This design was run with a modified .lib file in place of the original IHP SG13G2 PDK's. Gate delays, capacitances and power were changed (see the excerpt below), so these are not the results of the original IHP SG13G2. The PDK's .lef, .gds and wire RC files are unchanged.

**config.mk**
```make
export PLATFORM = ihp-sg13g2
export DESIGN_NAME = ps2_kb_receiver
export DESIGN_NICKNAME = d
export VERILOG_FILES = /design/src/rtl/ps2_kb_receiver.sv
export SDC_FILE = /design/constraint.sdc
export NUM_CORES = 1
export LEC_CHECK = 0
export BUFFER_PORTS_ARGS = -buffer_cell sg13g2_buf_2
export CAP_MARGIN = 10
export CORE_UTILIZATION = 55
export DETAILED_ROUTE_END_ITERATION = 6
export LIB_FILES = /design/modified/sg13g2_stdcell_typ_1p20V_25C.lib
export PLACE_DENSITY = 0.79
export RECOVER_POWER = 25
export SYNTH_ARGS = -nofsm -noshare
export SYNTH_HDL_FRONTEND = slang
export SYNTH_SLANG_ARGS = --single-unit
```
**constraint.sdc**
```tcl
create_clock -name clk -period 1.95 [get_ports clk]
set_clock_uncertainty 0.05 [all_clocks]
set_input_delay 0.39 -clock clk [delete_from_list [all_inputs] [get_ports clk]]
set_output_delay 0.39 -clock clk [all_outputs]
set_load 0.02 [all_outputs]
```
**src/rtl/ps2_kb_receiver.sv**
```systemverilog
// rtl/ps2_kb_receiver.sv - PS/2 keyboard frame receiver and make/break decoder
// Optional feature macro: PS2_TYPEMATIC_FILTER_EN (suppresses code_valid on typematic repeats)
module ps2_kb_receiver #(
  parameter int FILTER_LEN = 8,
  parameter int TIMEOUT    = 50000
) (
  input  logic       clk,
  input  logic       rst,
  input  logic       ps2_clk,
  input  logic       ps2_data,
  output logic [7:0] kb_code,
  output logic       code_valid,
  output logic       frame_err
);

  localparam int FW = $clog2(FILTER_LEN + 1);
  localparam int TW = $clog2(TIMEOUT);

  typedef enum logic [1:0] {IDLE, DATA, PARITY, STOP} state_t;

  state_t        state, state_nxt;
  logic          clk_s1, clk_s2, dat_s1, dat_s2;
  logic          filt_clk, filt_prev, fall;
  logic [FW-1:0] filt_cnt;
  logic [TW-1:0] to_cnt;
  logic          timeout_hit;
  logic [7:0]    shift_reg;
  logic [2:0]    bit_cnt;
  logic          parity_bit;
  logic          frame_ok, stop_good, stop_bad;
  logic          break_flag, ext_flag;

  // Two-flop synchronisers for both asynchronous pins; idle level is high
  always_ff @(posedge clk) begin
    if (rst) begin
      clk_s1 <= 1'b1;
      clk_s2 <= 1'b1;
      dat_s1 <= 1'b1;
      dat_s2 <= 1'b1;
    end else begin
      clk_s1 <= ps2_clk;
      clk_s2 <= clk_s1;
      dat_s1 <= ps2_data;
      dat_s2 <= dat_s1;
    end
  end

  // Glitch filter: flip the filtered clock after FILTER_LEN consecutive differing samples
  always_ff @(posedge clk) begin
    if (rst) begin
      filt_clk  <= 1'b1;
      filt_prev <= 1'b1;
      filt_cnt  <= '0;
    end else begin
      filt_prev <= filt_clk;
      if (clk_s2 != filt_clk) begin
        if (filt_cnt == FW'(FILTER_LEN - 1)) begin
          filt_clk <= clk_s2;
          filt_cnt <= '0;
        end else begin
          filt_cnt <= filt_cnt + FW'(1);
        end
      end else begin
        filt_cnt <= '0;
      end
    end
  end

  assign fall = filt_prev & ~filt_clk;

  // A fall event wins over a timeout expiring in the same cycle
  assign timeout_hit = (state != IDLE) && !fall && (to_cnt == TW'(TIMEOUT - 1));

  // Timeout counter: counts mid-frame cycles since the last fall event
  always_ff @(posedge clk) begin
    if (rst || state == IDLE || fall || timeout_hit) to_cnt <= '0;
    else                                             to_cnt <= to_cnt + TW'(1);
  end

  // FSM state register
  always_ff @(posedge clk) begin
    if (rst) state <= IDLE;
    else     state <= state_nxt;
  end

  // FSM next state: advances on fall events, aborts to IDLE on timeout
  always_comb begin
    state_nxt = state;
    if (fall) begin
      case (state)
        IDLE:    if (!dat_s2) state_nxt = DATA;
        DATA:    if (bit_cnt == 3'd7) state_nxt = PARITY;
        PARITY:  state_nxt = STOP;
        STOP:    state_nxt = IDLE;
        default: state_nxt = IDLE;
      endcase
    end
    if (timeout_hit) state_nxt = IDLE;
  end

  // FSM outputs: frame verdict at the stop bit and the error pulse
  always_comb begin
    frame_ok  = dat_s2 & (^{shift_reg, parity_bit});
    stop_good = 1'b0;
    stop_bad  = 1'b0;
    if (state == STOP && fall) begin
      stop_good = frame_ok;
      stop_bad  = ~frame_ok;
    end
    frame_err = ~rst & (stop_bad | timeout_hit);
  end

  // Frame datapath: LSB-first shift of data bits and parity capture
  always_ff @(posedge clk) begin
    if (rst) begin
      shift_reg  <= '0;
      bit_cnt    <= '0;
      parity_bit <= 1'b0;
    end else if (fall) begin
      case (state)
        IDLE:    bit_cnt <= '0;
        DATA: begin
          shift_reg <= {dat_s2, shift_reg[7:1]};
          bit_cnt   <= bit_cnt + 3'd1;
        end
        PARITY:  parity_bit <= dat_s2;
        default: ;
      endcase
    end
  end

  // Make/break decode of completed frames into the held-key code
  always_ff @(posedge clk) begin
    if (rst) begin
      kb_code    <= 8'h00;
      code_valid <= 1'b0;
      break_flag <= 1'b0;
      ext_flag   <= 1'b0;
    end else begin
      code_valid <= 1'b0;
      ext_flag   <= ext_flag;
      if (stop_bad) begin
        break_flag <= 1'b0;
        ext_flag   <= 1'b0;
      end else if (stop_good) begin
        if (shift_reg == 8'hE0) begin
          ext_flag <= 1'b1;
        end else if (shift_reg == 8'hF0) begin
          break_flag <= 1'b1;
        end else if (break_flag) begin
          if (shift_reg == kb_code) kb_code <= 8'h00;
          break_flag <= 1'b0;
          ext_flag   <= 1'b0;
        end else begin
          ext_flag <= 1'b0;
`ifdef PS2_TYPEMATIC_FILTER_EN
          if (!(shift_reg == kb_code && kb_code != 8'h00)) begin
            kb_code    <= shift_reg;
            code_valid <= 1'b1;
          end
`else
          kb_code    <= shift_reg;
          code_valid <= 1'b1;
`endif
        end
      end
    end
  end

endmodule
```
**ihp-sg13g2_excerpts/config.mk**
```make
# Excerpt of ihp-sg13g2/config.mk
# A value set with ?= is a default, which the design's own settings replace.
export DONT_USE_CELLS += \
sg13g2_lgcp_1 \
sg13g2_sighold \
sg13g2_slgcp_1 \
sg13g2_dfrbp_2
export MIN_ROUTING_LAYER    ?= Metal2
export MAX_ROUTING_LAYER    ?= Metal5
```
**ihp-sg13g2_excerpts/tech.lef**
```lef
# Excerpt of ihp-sg13g2/lef/sg13g2_tech.lef
LAYER Metal2
  TYPE ROUTING ;
  DIRECTION VERTICAL ;
  PITCH 0.48 ;
  WIDTH 0.20 ;
END Metal2
LAYER Metal3
  TYPE ROUTING ;
  DIRECTION HORIZONTAL ;
  PITCH 0.42 ;
  WIDTH 0.20 ;
END Metal3
LAYER Metal4
  TYPE ROUTING ;
  DIRECTION VERTICAL ;
  PITCH 0.48 ;
  WIDTH 0.20 ;
END Metal4
LAYER Metal5
  TYPE ROUTING ;
  DIRECTION HORIZONTAL ;
  PITCH 0.42 ;
  WIDTH 0.20 ;
END Metal5
# Excerpt of ihp-sg13g2/lef/sg13g2_stdcell.lef
SITE CoreSite
  CLASS CORE ;
  SIZE 0.48 BY 3.78 ;
END CoreSite
```
**ihp-sg13g2_excerpts/setRC.tcl**
```tcl
# Excerpt of ihp-sg13g2/setRC.tcl
# Resistance in kohm and capacitance in pF, per um of wire. Final timing uses extracted values instead.
set_layer_rc -layer Metal2 -resistance 2.53519E-03 -capacitance 1.69121E-04
set_layer_rc -layer Metal3 -resistance 1.54329E-03 -capacitance 1.82832E-04
set_layer_rc -layer Metal4 -resistance 6.31424E-04 -capacitance 1.66454E-04
set_layer_rc -layer Metal5 -resistance 6.84051E-04 -capacitance 8.57431E-05
set_wire_rc -signal -resistance 2.07259E-03 -capacitance 1.73072E-04
set_wire_rc -clock -resistance 2.48603E-03 -capacitance 1.44812E-04
```
**ihp-sg13g2_excerpts/modified/cells.lib**
```liberty
/* modified .lib: these are not the original PDK's values */
/* An excerpt, not the whole library; the values are the modified ones that the flow read. It holds,
   for a selection of cell families, the type with the most total area after synthesis of the first
   run. It also covers part of the worst setup path after synthesis of the first run. Delay tables
   are given for some arcs of that path, cut to the rows and columns near its slews and loads. Where
   several tables fit an arc's edges, the slowest sets its delay; tables that set no delay on this
   path are left out. The other tables are samples, cut to their first index points. Other cells,
   attributes and tables are omitted. */
/* /design/modified/sg13g2_stdcell_typ_1p20V_25C.lib (modified) */
library (sg13g2_stdcell_typ_1p20V_25C) {
  delay_model : table_lookup;
  capacitive_load_unit (1,pf);
  leakage_power_unit : "1pW";
  time_unit : "1ns";
  voltage_unit : "1V";
  nom_voltage : 1.2;
  power_lut_template (POWER_7x7ds1) {
    variable_1 : input_transition_time;
    variable_2 : total_output_net_capacitance;
  }
  lu_table_template (TIMING_DELAY_7x7ds1) {
    variable_1 : input_net_transition;
    variable_2 : total_output_net_capacitance;
  }
  power_lut_template (passive_POWER_7x1ds1) {
    variable_1 : input_transition_time;
  }
  cell (sg13g2_a21oi_1) {
    area : 9.072;
    cell_leakage_power : 199.19;
    pin (Y) {
      direction : "output";
      function : "!((A1*A2)+B1)";
      max_capacitance : 0.3;
    }
    pin (A1) {
      direction : "input";
      capacitance : 0.00443046;
    }
    pin (A2) {
      direction : "input";
      capacitance : 0.00448275;
    }
    pin (B1) {
      direction : "input";
      capacitance : 0.00423109;
    }
  }
  cell (sg13g2_a221oi_1) {
    area : 14.5152;
    pin (Y) {
      direction : "output";
      function : "!((A1*A2)+(B1*B2)+C1)";
      max_capacitance : 0.3;
      timing () {
        related_pin : "A2";
        timing_sense : negative_unate;
        timing_type : combinational;
        when : "(A1 * B1 * !B2 * !C1)";
        cell_rise (TIMING_DELAY_7x7ds1) {
          index_1 ("0.0186, 0.0966");
          index_2 ("0.0234, 0.039");
          values ( \
            "0.264172, 0.378072", \
            "0.290336, 0.404409" \
          );
        }
      }
    }
    pin (A1) {
      direction : "input";
      capacitance : 0.00436083;
    }
    pin (A2) {
      direction : "input";
      capacitance : 0.00441363;
    }
    pin (B1) {
      direction : "input";
      capacitance : 0.00429906;
    }
    pin (B2) {
      direction : "input";
      capacitance : 0.00444027;
    }
    pin (C1) {
      direction : "input";
      capacitance : 0.00419817;
    }
  }
  cell (sg13g2_and2_1) {
    area : 9.072;
    cell_leakage_power : 187.15;
    pin (X) {
      direction : "output";
      function : "(A*B)";
      max_capacitance : 0.3;
    }
    pin (A) {
      direction : "input";
      capacitance : 0.00256799;
    }
    pin (B) {
      direction : "input";
      capacitance : 0.00256148;
    }
  }
  cell (sg13g2_and3_1) {
    area : 12.7008;
    pin (X) {
      direction : "output";
      function : "(A*B*C)";
      max_capacitance : 0.3;
      timing () {
        related_pin : "A";
        timing_sense : positive_unate;
        timing_type : combinational;
        cell_rise (TIMING_DELAY_7x7ds1) {
          index_1 ("0.3294, 0.6408");
          index_2 ("0.001, 0.0234");
          values ( \
            "0.226637, 0.328197", \
            "0.287067, 0.398117" \
          );
        }
      }
    }
    pin (A) {
      direction : "input";
      capacitance : 0.00256108;
    }
    pin (B) {
      direction : "input";
      capacitance : 0.00253955;
    }
    pin (C) {
      direction : "input";
      capacitance : 0.0025477;
    }
  }
  cell (sg13g2_buf_8) {
    area : 23.5872;
    cell_leakage_power : 1607.04;
    pin (X) {
      direction : "output";
      function : "A";
      max_capacitance : 2.4;
      timing () {
        related_pin : "A";
        timing_sense : positive_unate;
        timing_type : combinational;
        cell_rise (TIMING_DELAY_7x7ds1) {
          index_1 ("0.0186, 0.0966");
          index_2 ("0.001, 0.1872");
          values ( \
            "0.069838, 0.160889", \
            "0.117098, 0.209619" \
          );
        }
      }
    }
    pin (A) {
      direction : "input";
      capacitance : 0.00839446;
    }
  }
  cell (sg13g2_dfrbpq_1) {
    area : 48.9888;
    cell_leakage_power : 678.986;
    pin (Q) {
      direction : "output";
      function : "IQ";
      max_capacitance : 0.3;
      timing () {
        related_pin : "CLK";
        timing_sense : non_unate;
        timing_type : rising_edge;
        cell_rise (TIMING_DELAY_7x7ds1) {
          index_1 ("0.0186, 0.0966");
          index_2 ("0.001, 0.0234, 0.039, 0.0648");
          values ( \
            "0.193827, 0.274729, 0.328441, 0.41756", \
            "0.240415, 0.32203, 0.375886, 0.464561" \
          );
        }
      }
    }
    pin (CLK) {
      direction : "input";
      capacitance : 0.00324053;
      internal_power () {
        rise_power (passive_POWER_7x1ds1) {
          index_1 ("0.0186, 0.0966");
          values ( \
            "0.0150236, 0.0144983" \
          );
        }
      }
    }
    pin (D) {
      direction : "input";
      capacitance : 0.00166096;
    }
    pin (RESET_B) {
      direction : "input";
      capacitance : 0.00595139;
    }
    ff (IQ,IQN) {
      clear : "RESET_B'";
      clocked_on : "CLK";
      next_state : "D";
    }
  }
  cell (sg13g2_inv_1) {
    area : 5.4432;
    cell_leakage_power : 99.5451;
    pin (Y) {
      direction : "output";
      function : "!(A)";
      max_capacitance : 0.3;
      timing () {
        related_pin : "A";
        timing_sense : negative_unate;
        timing_type : combinational;
        cell_rise (TIMING_DELAY_7x7ds1) {
          index_1 ("0.0186, 0.0966, 0.174");
          index_2 ("0.001, 0.0234");
          values ( \
            "0.027968, 0.11546", \
            "0.0541734, 0.173235", \
            "0.0672646, 0.219001" \
          );
        }
      }
    }
    pin (A) {
      direction : "input";
      capacitance : 0.00338359;
    }
  }
  cell (sg13g2_mux2_1) {
    area : 18.144;
    cell_leakage_power : 391.679;
    pin (X) {
      direction : "output";
      function : "(!S*A0)+(S*A1)";
      max_capacitance : 0.3;
      timing () {
        related_pin : "S";
        timing_sense : negative_unate;
        timing_type : combinational;
        when : "(A0 * !A1)";
        cell_fall (TIMING_DELAY_7x7ds1) {
          index_1 ("0.0186, 0.0966, 0.174, 0.3294");
          index_2 ("0.001, 0.0234");
          values ( \
            "0.137221, 0.202637", \
            "0.170272, 0.235617", \
            "0.191333, 0.256561", \
            "0.221544, 0.286865" \
          );
        }
      }
    }
    pin (A0) {
      direction : "input";
      capacitance : 0.00361472;
    }
    pin (A1) {
      direction : "input";
      capacitance : 0.00374999;
    }
    pin (S) {
      direction : "input";
      capacitance : 0.0065654;
    }
  }
  cell (sg13g2_nand2_1) {
    area : 7.2576;
    cell_leakage_power : 131.618;
    pin (Y) {
      direction : "output";
      function : "!(A*B)";
      max_capacitance : 0.3;
      timing () {
        related_pin : "A";
        timing_sense : negative_unate;
        timing_type : combinational;
        cell_rise (TIMING_DELAY_7x7ds1) {
          index_1 ("0.0186, 0.0966, 0.174");
          index_2 ("0.001, 0.0234, 0.039");
          values ( \
            "0.0236267, 0.0903347, 0.1353", \
            "0.0454538, 0.134694, 0.181263", \
            "0.0563465, 0.16984, 0.221971" \
          );
        }
      }
      internal_power () {
        related_pin : "B";
        rise_power (POWER_7x7ds1) {
          index_1 ("0.0186, 0.0966");
          index_2 ("0.001, 0.0234, 0.039");
          values ( \
            "0.00214833, 0.00231082, 0.00228364", \
            "0.00198032, 0.00216089, 0.00216662" \
          );
        }
      }
    }
    pin (A) {
      direction : "input";
      capacitance : 0.0034054;
    }
    pin (B) {
      direction : "input";
      capacitance : 0.00351418;
    }
  }
  cell (sg13g2_nor2_1) {
    area : 7.2576;
    cell_leakage_power : 143.458;
    pin (Y) {
      direction : "output";
      function : "!(A+B)";
      max_capacitance : 0.3;
      timing () {
        related_pin : "A";
        timing_sense : negative_unate;
        timing_type : combinational;
        cell_rise (TIMING_DELAY_7x7ds1) {
          index_1 ("0.0186, 0.0966");
          index_2 ("0.001, 0.0234");
          values ( \
            "0.0549517, 0.226521", \
            "0.0859499, 0.267292" \
          );
        }
      }
    }
    pin (A) {
      direction : "input";
      capacitance : 0.00325353;
    }
    pin (B) {
      direction : "input";
      capacitance : 0.00312339;
    }
  }
  cell (sg13g2_o21ai_1) {
    area : 9.072;
    cell_leakage_power : 222.886;
    pin (Y) {
      direction : "output";
      function : "!((A1+A2)*B1)";
      max_capacitance : 0.3;
      timing () {
        related_pin : "A1";
        timing_sense : negative_unate;
        timing_type : combinational;
        cell_fall (TIMING_DELAY_7x7ds1) {
          index_1 ("0.0186, 0.0966, 0.174");
          index_2 ("0.001, 0.0234");
          values ( \
            "0.0588552, 0.179558", \
            "0.0929795, 0.224225", \
            "0.114155, 0.261998" \
          );
        }
      }
    }
    pin (A1) {
      direction : "input";
      capacitance : 0.00330412;
    }
    pin (A2) {
      direction : "input";
      capacitance : 0.00327379;
    }
    pin (B1) {
      direction : "input";
      capacitance : 0.00314544;
    }
  }
  cell (sg13g2_or2_1) {
    area : 9.072;
    cell_leakage_power : 276.897;
    pin (X) {
      direction : "output";
      function : "(A+B)";
      max_capacitance : 0.3;
      timing () {
        related_pin : "A";
        timing_sense : positive_unate;
        timing_type : combinational;
        cell_rise (TIMING_DELAY_7x7ds1) {
          index_1 ("0.0186, 0.0966, 0.174");
          index_2 ("0.001, 0.0234");
          values ( \
            "0.0546757, 0.118671", \
            "0.0907245, 0.155227", \
            "0.113972, 0.179318" \
          );
        }
      }
    }
    pin (A) {
      direction : "input";
      capacitance : 0.00274031;
    }
    pin (B) {
      direction : "input";
      capacitance : 0.0025498;
    }
  }
  cell (sg13g2_tiehi) {
    area : 7.2576;
    cell_leakage_power : 66.776;
    pin (L_HI) {
      direction : "output";
      function : "1";
    }
  }
  cell (sg13g2_xnor2_1) {
    area : 14.5152;
    cell_leakage_power : 249.302;
    pin (Y) {
      direction : "output";
      function : "!(A^B)";
      max_capacitance : 0.3;
      timing () {
        related_pin : "B";
        timing_sense : non_unate;
        timing_type : combinational;
        cell_rise (TIMING_DELAY_7x7ds1) {
          index_1 ("0.0966, 0.174");
          index_2 ("0.001, 0.0234");
          values ( \
            "0.0678952, 0.194601", \
            "0.0838684, 0.225447" \
          );
        }
      }
      internal_power () {
        related_pin : "B";
        rise_power (POWER_7x7ds1) {
          index_1 ("0.0186, 0.0966");
          index_2 ("0.001, 0.0234, 0.039");
          values ( \
            "0.00684101, 0.00681258, 0.00665737", \
            "0.00655102, 0.0066866, 0.00665366" \
          );
        }
      }
    }
    pin (A) {
      direction : "input";
      capacitance : 0.00680237;
    }
    pin (B) {
      direction : "input";
      capacitance : 0.00615686;
    }
  }
}
```
The following results are with the modified .lib, not the original.
# Cells and area after synthesis of the first run, for the excerpt's cell types
synth_cell_usage:
  columns: ["lib_cell", "count", "total_area_um2"]
  rows:
  - ["dfrbpq_1", 50, 2449.4]
  - ["xnor2_1", 24, 348.4]
  - ["nand2_1", 32, 232.2]
  - ["nor2_1", 32, 232.2]
  - ["a21oi_1", 16, 145.2]
  - ["o21ai_1", 11, 99.8]
  - ["buf_8", 4, 94.3]
  - ["mux2_1", 3, 54.4]
  - ["or2_1", 6, 54.4]
  - ["and2_1", 5, 45.4]
  - ["inv_1", 6, 32.7]
  - ["a221oi_1", 1, 14.5]
  - ["and3_1", 1, 12.7]
  - ["tiehi", 1, 7.3]
  - ["other types (16)", 77, 809.2]
  - ["all cells", 269, 4632.1]

# Worst setup path after synthesis of the first run, arc by arc
# No wires, ideal clock.
synth_path_start:
  kind: "flip-flop to flip-flop"
  launch_clk_at_ns: 0.0000
synth_path_arcs:
  columns: ["lib_cell", "pins", "edge_in_out", "input_transition_ns", "fanout", "load_cap_pF", "cell_delay_ns"]
  rows:
  - ["dfrbpq_1", "CLK -> Q", "rise -> rise", 0.0000, 6, 0.0270, 0.2760]
  - ["xnor2_1", "A -> Y", "rise -> rise", 0.1460, 1, 0.0068, 0.1220]
  - ["xnor2_1", "A -> Y", "rise -> rise", 0.0939, 2, 0.0130, 0.1388]
  - ["xnor2_1", "B -> Y", "rise -> rise", 0.1284, 2, 0.0098, 0.1268]
  - ["mux2_1", "S -> X", "rise -> fall", 0.1118, 1, 0.0043, 0.1842]
  - ["a221oi_1", "A2 -> Y", "fall -> rise", 0.0394, 8, 0.0272, 0.2987]
  - ["and3_1", "A -> X", "rise -> rise", 0.3343, 1, 0.0085, 0.2618]
  - ["buf_8", "A -> X", "rise -> rise", 0.0779, 8, 0.0272, 0.1187]
  - ["o21ai_1", "A1 -> Y", "rise -> fall", 0.0370, 1, 0.0017, 0.0706]
synth_capture:
  t_arrival_ns: 1.5977
  required_ns: 1.7445
  setup_slack_ns: 0.1468

The following results are with the modified .lib, not the original.
==> results_dict.tcl, run 1 <==
set metrics [dict create \
    outcome "finished with violations" \
    violations "setup timing" \
    crit_arrival_ps 1550 \
    min_period_ps 1990 \
    cap_violations 0 \
    synth-seq-cells 50 \
    grt_use_metal3_pct 7.88 \
    layout_commonest_cell "tiehi" \
    finalSetupViolCount 1 \
    dp_hpwl_mm 4.73 \
    via_per_inst 5.12 \
    yosysSeqAreaShare_pct 52.9 \
    seqPwrFrac_pct 81.5 \
    period_share_pct 102 \
    area_growth_pct 17.5 \
    port_buffers 13 \
    yosysWarningCount 1 \
    peakVddDrop_v 0.00456 \
    min_to "dat_s1" \
    core_area_um2 7930 \
    r2r_slack_ps 110 \
    antenna_left 0 \
    critPathMaxFanout 2 \
    slowest_delay_ps 250 \
    nFillCells 383 \
    insertion_delay_ps 310 \
    endpoint_kind "output port" \
    synth.top_cell.area_share_pct 52.9 \
    routedWlPerCell_um 17.6 \
    setup.worst_path.start "to_cnt[1]" \
    most-common-layout-cells "tiehi, dfrbpq_1, buf_1" \
    cts_tree "done" \
    dieArea_um2 16100 \
    holdCritStartpoint "ps2_data" \
    antenna_found_initial 0 \
    htree_levels 3 \
    initial_core_util_pct 58.4 \
    r2r_end "to_cnt[15]" \
    r2r_cells 11 \
    track_usage_pct 6.19 \
    clk_pin_slew_worst_paths_ps 60 \
    p_switching_uw 269 \
    drt-initial-drc-count 91 \
    hold_viol_final 0 \
    drt_wl_total_mm 6.48 \
    switching_share_pct 11.8 \
    synth_top_area_cell "dfrbpq_1" \
    vias 1885 \
    worst_hold_path_type "input pin to register" \
    slew_violations 0 \
    largest_reg_flops 16 \
    drv_fanout 0 \
    grt_overflow 0 \
    drcViolationCount 0 \
    max_freq_mhz 503 \
    cts_root_buf "buf_4" \
    cp_data_required_time_ps 1510 \
    layout.nets 368 \
    first_pass_iters 4 \
    p_int_uw 2010 \
    comb_power_share_pct 1.2 \
    num_tap_cells 0 \
    diodes 0 \
    cts_buffers 9 \
    fin_area_um2 5450 \
    slew_headroom_pct 81.9 \
    power_frac_clock_pct 17.3 \
    worst_slack_ps -36.8 \
    die_width_um 127 \
    die_y_um 127 \
    min_path_cells 2 \
    rsz0062_at_grt "true" \
    clock_path_buffers 2 \
    leakage_uw 0.231 \
    cts.sinks 50 \
    avgSynthCellArea_um2 17.2 \
    std_cell_rows 23 \
    metal3_length_mm 2.40 \
    drive_gt1_share_pct 11.4 \
    grt_pass1_vias 1928 \
    pwr_density_cell_nw_per_um2 419 \
    synthCells 269 \
    grt.metal2_usage_pct 18.2 \
    syn-cell-area_um2 4630 \
    dr_wl_metal4_um 111 \
    cp_cell_sequence "nand4_1, nor4_2, and2_1, nor2b_2, inv_2, a21oi_2, buf_8" \
    place.gp.congestion 0.453 \
    grt_max_degree 9 \
    top_level_ports 14 \
    critPathKind "register to output port" \
    crit_path_top_delay_cell "dfrbpq_2" \
    ys_types 30 \
    wl_metal2_mm 3.97 \
    grt_pass1_wl_mm 11.1 \
    r2r_start "to_cnt[1]" \
    place_area_um2 5090 \
    total_power_uw 2280 \
    ys_top_cells_by_area "dfrbpq_1, xnor2_1, nand2_1, nor2_1, xor2_1" \
    gr-usage-metal4_pct 0 \
    gr-max-usage-layer "Metal2" \
    worstSetupStartpointType "register" \
    tightest_slew_ps 455 \
]
-- synthesized netlist by cell type, drive strengths merged --
library cell  number
dfrbpq            50
nor3               4
a22oi              1
xor2              12
nor2b              4
or3                2
or2                6
nand3b             2
o21ai             11
a221oi             1
nor4               5
and3               1
nand2             32
a21oi             16
nor2              32
nand4              6
inv                7
tiehi              1
and2               5
mux2               3
nand3             15
a21o               2
buf               14
nand2b            12
xnor2             24
and4               1
-- worst max-delay path by stage --
stage	endpoint	slack, ps
6_report	frame_err	-40
5_1_grt	frame_err	-180
4_1_cts	frame_err	-30
3_5_place_dp	frame_err	120
3_3_place_gp	frame_err	190
2_1_floorplan	kb_code[0]	150
-- per-stage QoR --
step	std cells	setup slack, ps	setup TNS, ps	hold WS, ps	utilization (%)
after floorplan	318	147	0	266	-
after global placement	338	191	0	273	64.2
after global routing	368	-178	-207	198	68.7
final	368	-36.8	-36.8	226	68.7
after CTS	365	-28.0	-28.0	211	67.8
after detailed placement	338	120	0	287	64.2
-- power by group through the flow --
stage	Combinational, uW	Sequential [uW]	Clock [uW]
4_1_cts	26.8	1860	410
3_3_place_gp	26.4	1890	0
6_report	28.5	1860	394
3_5_place_dp	26.8	1890	0
5_1_grt	32.8	1860	446
2_1_floorplan	22.2	1890	0
-- repair_timing --
item,CTS,global route
setup endpoints to repair,1,5
cloned,0,0
pin swaps,8,6
hold buffers,0,0
resized for setup,11,8
setup buffers,12,3
-- kinds of logic (layout without fill, tap and decap cells) --
kind of cell	count (synthesis)	count (layout)	share of synthesized area, %
simple gates	127	127	23.4
xor+xnor	36	36	11.3
mux	3	3	1.18
flops	50	50	52.9
compound gates	31	31	6.38
buf+inv	21	71	4.74
other cells	1	50	0.157
-- area by class of cell --
cell class | instances | area (um2) | area share (%)
clock inverter | 6 | 32.7 | 0.600
sequential | 50 | 2460 | 45.3
tie | 50 | 363 | 6.66
timing repair buffer | 49 | 396 | 7.26
inverter | 7 | 52.6 | 0.966
clock buffer | 9 | 131 | 2.40
multi-input combinational | 197 | 2010 | 36.9
-- metal layers --
metal | up-vias | part of all wire (%)
Metal1 | 1070 | -
Metal2 | 789 | 61
Metal3 | 26 | 37
Metal4 | 0 | 1.7
Metal5 | - | 0
-- worst max-delay path, delay by kind of cell, from the launching register on --
family / cells / cell delay (ps)
simple gates: 4 / 760
buf+inv: 2 / 180
compound gates: 1 / 60
flops: 1 / 250
Note: power is estimated with default switching activity, not from simulation.
==> run 2: changes to the inputs <==
--- a/config.mk
+++ b/config.mk
@@ -7,10 +7,10 @@
 export LEC_CHECK = 0
 export BUFFER_PORTS_ARGS = -buffer_cell sg13g2_buf_2
 export CAP_MARGIN = 10
-export CORE_UTILIZATION = 55
+export CORE_UTILIZATION = 45
 export DETAILED_ROUTE_END_ITERATION = 6
 export LIB_FILES = /design/modified/sg13g2_stdcell_typ_1p20V_25C.lib
-export PLACE_DENSITY = 0.79
+export PLACE_DENSITY = 0.68
 export RECOVER_POWER = 25
 export SYNTH_ARGS = -nofsm -noshare
 export SYNTH_HDL_FRONTEND = slang
The following results are with the modified .lib, not the original.
==> run 2 against run 1 <==
- the flow still finishes with violations (setup timing)
- via count fell by 0.74%
- cell count fell by 1.4%
- highest routed layer unchanged
- critical path type unchanged
- clock power barely moved
==> results_dict.tcl, run 2 (synthesis results as in run 1) <==
set metrics [dict create \
    drt-initial-drc-count 99 \
    drcViolationCount 0 \
    die_y_um 136 \
    dp_hpwl_mm 4.73 \
    slew_violations 0 \
    via_per_inst 5.15 \
    fin_cells 363 \
    crit_family "simple AND/OR/NAND/NOR gates" \
    vias 1871 \
    period_share_pct 100 \
    clk_pin_slew_worst_paths_ps 60 \
    finalSetupViolCount 1 \
    cts_hold_buf 0 \
    htree_levels 3 \
    grt_pass1_wl_mm 10.8 \
    cp_cell_sequence "nor2_1, nand3_1, nor4_2, and2_1, nor2b_2, inv_1, a21oi_1, buf_2" \
    layout.nets 363 \
    pwr_density_cell_nw_per_um2 426 \
    worst_hold_path_type "input pin to register" \
    slowest_delay_ps 240 \
    std_cell_rows 26 \
    min_period_ps 1950 \
    hold_viol_final 0 \
    setup_tns_ps -3.61 \
    cts_tree "done" \
    worst_slack_ps -3.61 \
    clock_path_buffers 2 \
    area_growth_pct 15.5 \
    core_area_um2 9910 \
    cap_violations 0 \
    critPathMaxFanout 2 \
    critPathKind "register to output port" \
    violations "setup timing" \
    max_freq_mhz 512 \
    largest_reg_flops 16 \
    cp_data_required_time_ps 1510 \
    initial_core_util_pct 46.8 \
    drv_fanout 0 \
    drt_wl_total_mm 6.32 \
    diodes 0 \
    outcome "finished with violations" \
    path_buf_inv 2 \
    crit_arrival_ps 1510 \
    slew_headroom_pct 86.8 \
    crit_path_top_delay_cell "dfrbpq_2" \
    worstSetupStartpointType "register" \
    grt_max_degree 9 \
    dieArea_um2 18600 \
    cts_buffers 9 \
    antenna_left 0 \
    cts.sinks 50 \
    die_width_um 136 \
    port_buffers 13 \
    leakage_uw 0.374 \
    tightest_slew_ps 330 \
    holdWs_ps 219 \
    track_usage_pct 5.20 \
    rsz0062_at_grt "true" \
    top_level_ports 14 \
    layout_commonest_cell "tiehi" \
    grt_overflow 0 \
    routedWlPerCell_um 17.4 \
    first_pass_iters 4 \
    total_power_uw 2280 \
    dp.cells 338 \
    grt_pass1_vias 1850 \
    cts_root_buf "buf_4" \
    peakVddDrop_v 0.00227 \
    antenna_found_initial 0 \
    insertion_delay_ps 310 \
    place.gp.congestion 0.445 \
    drive_gt1_share_pct 8.82 \
    endpoint_kind "output port" \
    most-common-layout-cells "tiehi, dfrbpq_1, buf_1" \
    num_tap_cells 0 \
]
==> run 2: metal layers <==
layer / GRT usage [%] / routed length [um] / vias up
Metal2: 14.0 / 3700 / 775
Metal5: 0 / 0 / -
Metal4: 0 / 124 / 0
Metal3: 7.54 / 2500 / 27
Metal1: - / - / 1069
==> run 2: area by class of cell <==
type,count,area [um2]
repair buffers,44,337
multi-input cells,197,1970
clock buffers,9,131
flip-flops and latches,50,2470
tie cells,50,363
inverters,7,50.8
fillers,560,4560
clock inverters,6,32.7
==> run 2: path summary, 6_finish.rpt <==
path / start / endpoint / slack [ps] / cells after the start
worst max-delay path: to_cnt[12] / frame_err / -4 / 8
worst min-delay path: ps2_data / dat_s1 / 220 / 2
worst max register to register: shift_reg[3] / kb_code[5] / 180 / 8
worst min register to register: dat_s1 / dat_s2 / 290 / 1
==> run 2: timing repair <==
| action | 4_1_cts | 5_1_grt |
|---|---|---|
| setup buffers | 10 | 0 |
| gates cloned | 0 | 0 |
| setup endpoints to repair | 1 | 1 |
| pin swaps | 7 | 0 |
| resized for setup | 11 | 0 |
==> run 2: metrics by stage <==
stage / util, % / setup slack, ps / area, um2
3_3_place_gp: 51.4 / 189 / 5090
2_1_floorplan: - / 147 / 4990
5_1_grt: 54.0 / -164 / 5350
6_report: 54.0 / -3.61 / 5350
4_1_cts: 54.1 / -30.4 / 5360
3_5_place_dp: 51.4 / 139 / 5090
==> run 2: power by group <==
| part | internal [uW] | switching (uW) |
|---|---|---|
| Clock | 148 | 245 |
| Sequential | 1860 | 1.89 |
| Combinational | 7.39 | 20.9 |
==> run 2: worst register-to-register path, stage delays in order, from the launching register on <==
cell and delay, ps:
dfrbpq_1 250, xnor2_1 100, xnor2_1 140, buf_1 140
xnor2_1 110, mux2_1 190, a221oi_1 160, and3_1 330
o21ai_1 150
